File: config.mk
export PLATFORM = ihp-sg13g2
export DESIGN_NAME = arf_err_sched
export DESIGN_NICKNAME = d
export VERILOG_FILES = /design/src/rtl/arf_err_sched.sv
export SDC_FILE = /design/constraint.sdc
export NUM_CORES = 2
export LEC_CHECK = 0
export BUFFER_PORTS_ARGS = -buffer_cell sg13g2_buf_2
export CAP_MARGIN = 20
export CORE_UTILIZATION = 52
export CTS_BUF_LIST = sg13g2_buf_4 sg13g2_buf_8 sg13g2_buf_16
export DETAILED_ROUTE_END_ITERATION = 8
export GPL_ROUTABILITY_DRIVEN = 0
export PLACE_DENSITY = 0.8
export SETUP_SLACK_MARGIN = 0.02
export SLEW_MARGIN = 20
export SYNTH_ARGS = -nofsm -noshare
export SYNTH_HDL_FRONTEND = slang
export SYNTH_SLANG_ARGS = --single-unit
File: constraint.sdc
create_clock -name clk -period 4.4 [get_ports clk]
set_clock_uncertainty 0.2 [all_clocks]
set_input_delay 0.66 -clock clk [delete_from_list [all_inputs] [get_ports clk]]
set_output_delay 0.66 -clock clk [all_outputs]
set_load 0.05 [all_outputs]
File: src/rtl/arf_err_sched.sv
// Run sequencer and error-statistics engine for a pair of ARF datapaths.
// Each vector is launched into both paths; their outputs are compared after a fixed settle time.
module arf_err_sched #(
  parameter int DATA_W     = 32,
  parameter int ER_THRESH  = 16,
  parameter int DP_LATENCY = 4,
  parameter int CNT_W      = 32,
  parameter int ACC_W      = 64
) (
  input  logic                 clk,
  input  logic                 rst_n,
  input  logic                 start,
  input  logic [CNT_W-1:0]     num_vec,
  input  logic                 vec_valid,
  output logic                 vec_ready,
  input  logic [10*DATA_W-1:0] vec_data,
  output logic [10*DATA_W-1:0] dp_in,
  output logic                 dp_launch,
  input  logic [DATA_W-1:0]    out_27_var,
  input  logic [DATA_W-1:0]    out_27_acc,
  input  logic [DATA_W-1:0]    out_28_var,
  input  logic [DATA_W-1:0]    out_28_acc,
  output logic                 busy,
  output logic                 done,
  output logic [CNT_W-1:0]     vec_cnt,
  output logic [4*CNT_W-1:0]   err_cnt,
  output logic [2*ACC_W-1:0]   err_sum,
  output logic [2*ACC_W-1:0]   abs_sum
);

  localparam int LAT_W = (DP_LATENCY < 2) ? 1 : $clog2(DP_LATENCY + 1);

  typedef enum logic [2:0] {S_IDLE, S_FETCH, S_WAIT, S_ACCUM, S_DONE} state_t;

  state_t                   state;
  logic [LAT_W-1:0]         lat_cnt;
  logic [CNT_W-1:0]         num_lat;
  logic [CNT_W-1:0]         er0_27, er1_27, er0_28, er1_28;
  logic signed [DATA_W-1:0] s27v, s27a, s28v, s28a;
  logic signed [ACC_W-1:0]  sum_27, sum_28, abs_27, abs_28;
  logic signed [ACC_W-1:0]  e27, e28, m27, m28;
  logic                     ne27, ne28, hi27, hi28;
  logic [CNT_W-1:0]         vec_next;

  function automatic logic signed [ACC_W-1:0] sext(input logic signed [DATA_W-1:0] x);
    return {{(ACC_W-DATA_W){x[DATA_W-1]}}, x};
  endfunction

  // Counters stick at all-ones instead of wrapping.
  function automatic logic [CNT_W-1:0] sat_inc(input logic [CNT_W-1:0] v, input logic en);
    if (en && (v != '1)) return v + CNT_W'(1);
    return v;
  endfunction

  always_comb begin
    e27  = sext(s27v) - sext(s27a);
    e28  = sext(s28v) - sext(s28a);
    m27  = (s27a > 0) ? sext(s27a) : -sext(s27a);
    m28  = (s28a > 0) ? sext(s28a) : -sext(s28a);
    ne27 = (e27 != '0);
    ne28 = (e28 != '0);
    hi27 = (s27v[DATA_W-1:ER_THRESH] != s27a[DATA_W-1:ER_THRESH]);
    hi28 = (s28v[DATA_W-1:ER_THRESH] != s28a[DATA_W-1:ER_THRESH]);
  end

  assign vec_next = sat_inc(vec_cnt, 1'b1);
  assign err_cnt  = {er1_28, er0_28, er1_27, er0_27};
  assign err_sum  = {sum_28, sum_27};
  assign abs_sum  = {abs_28, abs_27};

  always_ff @(posedge clk or negedge rst_n) begin
    if (!rst_n) begin
      state     <= S_IDLE;
      lat_cnt   <= '0;
      num_lat   <= '0;
      vec_ready <= 1'b0;
      dp_in     <= '0;
      dp_launch <= 1'b0;
      busy      <= 1'b0;
      done      <= 1'b0;
      vec_cnt   <= '0;
      er0_27    <= '0;
      er1_27    <= '0;
      er0_28    <= '0;
      er1_28    <= '0;
      sum_27    <= '0;
      sum_28    <= '0;
      abs_27    <= '0;
      abs_28    <= '0;
      s27v      <= '0;
      s27a      <= '0;
      s28v      <= '0;
      s28a      <= '0;
    end else begin
      dp_launch <= 1'b0;
      done      <= 1'b0;
      case (state)
        S_IDLE: begin
          if (start) begin
            busy    <= 1'b1;
            num_lat <= num_vec;
            vec_cnt <= '0;
            er0_27  <= '0;
            er1_27  <= '0;
            er0_28  <= '0;
            er1_28  <= '0;
            sum_27  <= '0;
            sum_28  <= '0;
            abs_27  <= '0;
            abs_28  <= '0;
            if (num_vec == '0) begin
              state <= S_DONE;
              done  <= 1'b1;
            end else begin
              state     <= S_FETCH;
              vec_ready <= 1'b1;
            end
          end
        end
        S_FETCH: begin
          if (vec_valid) begin
            dp_in     <= vec_data;
            dp_launch <= 1'b1;
            vec_ready <= 1'b0;
            lat_cnt   <= LAT_W'(DP_LATENCY);
            state     <= S_WAIT;
          end
        end
        // The counter spends one extra cycle at zero so sampling lands DP_LATENCY cycles after the launch cycle.
        S_WAIT: begin
          if (lat_cnt == '0) begin
            s27v  <= out_27_var;
            s27a  <= out_27_acc;
            s28v  <= out_28_var;
            s28a  <= out_28_acc;
            state <= S_ACCUM;
          end else begin
            lat_cnt <= lat_cnt - LAT_W'(1);
          end
        end
        S_ACCUM: begin
          er0_27  <= sat_inc(er0_27, ne27);
          er1_27  <= sat_inc(er1_27, hi27);
          er0_28  <= sat_inc(er0_28, ne28);
          er1_28  <= sat_inc(er1_28, hi28);
          sum_27  <= sum_27 + e27;
          sum_28  <= sum_28 + e28;
          abs_27  <= abs_27 + m27;
          abs_28  <= abs_28 + m28;
          vec_cnt <= vec_next;
          if (vec_next == num_lat) begin
            state <= S_DONE;
            done  <= 1'b1;
          end else begin
            state     <= S_FETCH;
            vec_ready <= 1'b1;
          end
        end
        S_DONE: begin
          state <= S_IDLE;
          busy  <= 1'b0;
        end
        default: begin
          state     <= S_IDLE;
          busy      <= 1'b0;
          vec_ready <= 1'b0;
        end
      endcase
    end
  end

endmodule

==> impl_metrics.tcl <==
set metrics [dict create \
    slowest_delay_ns 0.26 \
    end_kind "flop" \
    crit_chain "nor4_2 -> and3_1 -> nand4_1 -> nor3_2 -> o21ai_1 -> a22oi_1 -> a21oi_2 -> a221oi_1 -> a221oi_1 -> o21ai_1 -> a221oi_1 -> buf_2 -> o21ai_1 -> nand4_1 -> a221oi_1 -> or3_2 -> and4_1 -> nand4_1 -> nor2_2 -> nand3_1 -> nor3_2 -> mux2_1" \
    setup_viol 0 \
    cts_made_buffers 163 \
    whs_endpoint "busy" \
    dpl.cell_count 7672 \
    reg2reg_depth 22 \
    ios 1224 \
    synth-seq-cells 906 \
    yosys.area.top_type "dfrbpq_1" \
    tightest_slew_ns 0.692 \
    vias 56400 \
    rsz0062_at_grt "yes" \
    cp_top_family "simple AND/OR/NAND/NOR gates" \
    slew_headroom 0.724 \
    synth_top_area_share 0.431 \
    fmax_mhz 227 \
    netlist_instances 6728 \
    dpl.hpwl_um 252000 \
    cts-hold-fix-buffers 0 \
    core_um2 197000 \
    htreeDepth 5 \
    final-max-slew-violation-count 0 \
    clockBufferDepth 4 \
    grt_pass1_wl_um 435000 \
    cts.clk_slew.worst_paths_ns 0.02 \
    grt_max_degree 17 \
    die_area_um2 230000 \
    synth_flop_cell "dfrbpq_1" \
    dr.pass1.iters 7 \
    drc 0 \
    drt-total-wl_um 315000 \
    yosys_warnings 1 \
    die_h_um 480 \
    synthDistinctLibCells 38 \
    synth_area_leaders "dfrbpq_1 43%, mux2_1 9.8%, o21ai_1 6.5%, buf_1 5.2%, nand2_1 3.7%" \
    routedWlPerCell_um 39.4 \
    io_buffers 1223 \
    root_buffer "buf_16" \
    vdd_drop_max_mv 21.4 \
    cpMaxStageDelayCell "o21ai_1" \
    period_needed_ns 4.40 \
    powerDensity_nw_per_um2 426 \
    setup.worst_path.class "reg -> reg" \
    startpoint_type "flop" \
    grt_pass1_vias 51400 \
    critPathArrivalTime_ns 4.48 \
    dp_worst_setup_slack_ns -0.191 \
    r2r_start "s28a[15]" \
    cp_max_fo 6 \
    grt_antenna_before_repair 20 \
    violations "fanout limit" \
    yosysSeqAreaShare 0.431 \
    cts_sinks 906 \
    hold_viol_final 0 \
    syn_nets 7212 \
    clk-insertion-delay-late_ns 0.41 \
    min-delay-start "busy" \
    taps 0 \
    drtIter0Drc 5212 \
    viasPerCell 7.06 \
    cellLeakagePower_nw 5640 \
    fp.dieW_um 480 \
    syn_area_per_cell_um2 15.3 \
    timing.rr.end "abs_28[57]" \
    area_growth_pct 17.7 \
    holdPathStages 2 \
    fin_nets 8446 \
    initial_utilization 0.524 \
    post-route-period-util 0.999 \
    ant_nets 0 \
    syn_area_um2 103000 \
    hold_class "reg -> reg" \
    grt_usage 0.166 \
    reg2reg_slack_ns 0.003 \
    critPathBufInv 1 \
    status "finished with violations" \
    crit_required_ns 4.48 \
    cpMostUsedCell "a221oi_1" \
    fp-row-count 117 \
    postPlaceCellArea_um2 111000 \
    fin_area_um2 121000 \
    fin_cells 7992 \
    drv_fanout 1 \
    setup_ws_ns 0.00252 \
    drive_above_1_share 0.200 \
    grt_overflow 0 \
    cts_tree "done" \
    max_cap_violations 0 \
]
[worst reg2reg max path: cells and delay by family (launching register included)]
kind	cells	stage delay (ns)
muxes	1	0.18
DFF	1	0.19
AOI/OAI and AO/OA	9	1.58
buffers and inverters	1	0.14
and+or+nand+nor	11	1.99
[through the flow]
stage	total power [mW]	util	TNS (ns)	hold slack, ns
after CTS	50.4	0.609	0	0.0936
after global routing	53.9	0.616	-1.90	0.0875
after detailed placement	41.3	0.567	-3.74	0.0927
final	51.6	0.616	0	0.0913
after floorplan	35.2	-	0	0.100
after global placement	40.7	0.567	-0.361	0.0824
[repair_timing]
| action | in CTS | in global routing |
|---|---|---|
| pin swaps | 13 | 92 |
| setup endpoints to repair | 64 | 195 |
| setup buffers | 24 | 101 |
| hold endpoints to repair | 0 | 0 |
| gates resized for setup | 9 | 107 |
[per-layer routing]
layer,global-route usage,up-vias,share of wire,routed length (um)
Metal3,0.242,3301,0.41,129000
Metal1,-,26100,-,-
Metal2,0.389,26900,0.47,146000
Metal5,0.000266,-,0.0019,600
Metal4,0.0498,76,0.12,38200
[logic make-up after synthesis]
| kind of cell | share of synthesized area |
|---|---|
| buffers and inverters | 0.0850 |
| XOR/XNOR | 0.0468 |
| multiplexers | 0.0980 |
| flip-flops | 0.431 |
| AO/OA/AOI/OAI | 0.135 |
| AND/OR/NAND/NOR | 0.204 |
[worst max path at each step]
stage / start / to / cells past startpoint
final: s28a[15] / abs_28[57] / 22
after floorplan: er0_28[2] / er0_28[11] / 37
after detailed placement: s27a[0] / sum_27[34] / 24
after global routing: s28a[15] / abs_28[57] / 22
after global placement: s28a[2] / abs_28[59] / 25
after CTS: s28a[2] / abs_28[57] / 23
[cell type report]
class | instances | area, um2
Fill cell | 9574 | 75500
Multi-Input combinational cell | 4624 | 50100
Sequential cell | 906 | 44400
Timing Repair Buffer | 1960 | 16700
Clock buffer | 178 | 8070
Inverter | 307 | 1680
Antenna cell | 17 | 92.5
[synth_stat cells, types with 3 or more instances]
master,n
and3_1,53
xor2_1,118
nor2_1,459
dfrbpq_1,906
nand3_1,241
buf_8,10
nand2_1,519
a221oi_1,83
nor3_1,181
a22oi_1,137
xnor2_1,214
nor2_2,3
inv_1,305
a21oi_2,3
or3_1,56
a21oi_1,316
and2_1,154
nor4_1,90
nor3_2,7
mux2_1,554
nand3b_1,50
or2_1,54
buf_2,107
o21ai_1,737
or4_1,21
and3_2,12
and4_1,50
buf_1,740
nor4_2,13
nor2b_1,135
nand2b_1,137
a21o_1,127
buf_4,34
nand4_1,98
[power breakdown]
part / switching, mW / internal [mW]
clock network: 2.82 / 5.88
registers: 2.03 / 15.2
logic: 16.4 / 9.26
[cells in the final DEF, fill, tap and decap left out, types with 10 or more instances in the layout]
cell type,count
buf_2,1282
dfrbpq_1,897
o21ai_1,737
buf_1,660
mux2_1,554
nand2_1,517
nor2_1,448
a21oi_1,309
inv_1,304
nand3_1,241
xnor2_1,214
buf_16,178
nor3_1,168
and2_1,148
a22oi_1,137
nand2b_1,133
nor2b_1,132
a21o_1,126
xor2_1,118
nand4_1,98
a221oi_1,83
nor4_1,81
or3_1,55
or2_1,54
and3_1,52
nand3b_1,50
and4_1,45
nor4_2,22
or4_1,21
nor3_2,20
antennanp,17
nor2_2,14
and3_2,13
buf_4,12
a21oi_2,10
[state kept, by name, summed over array words and instances (netlist names), 32 cells and up]
register and flops:
s28v 32, s27v 32, vec_cnt 32, er0_28 32, s28a 32, s27a 32, sum_28 64, num_lat 32
abs_27 64, dp_in 320, sum_27 64, er1_27 32, er0_27 32, er1_28 32, abs_28 64
Power figures use the tool's default switching activity.
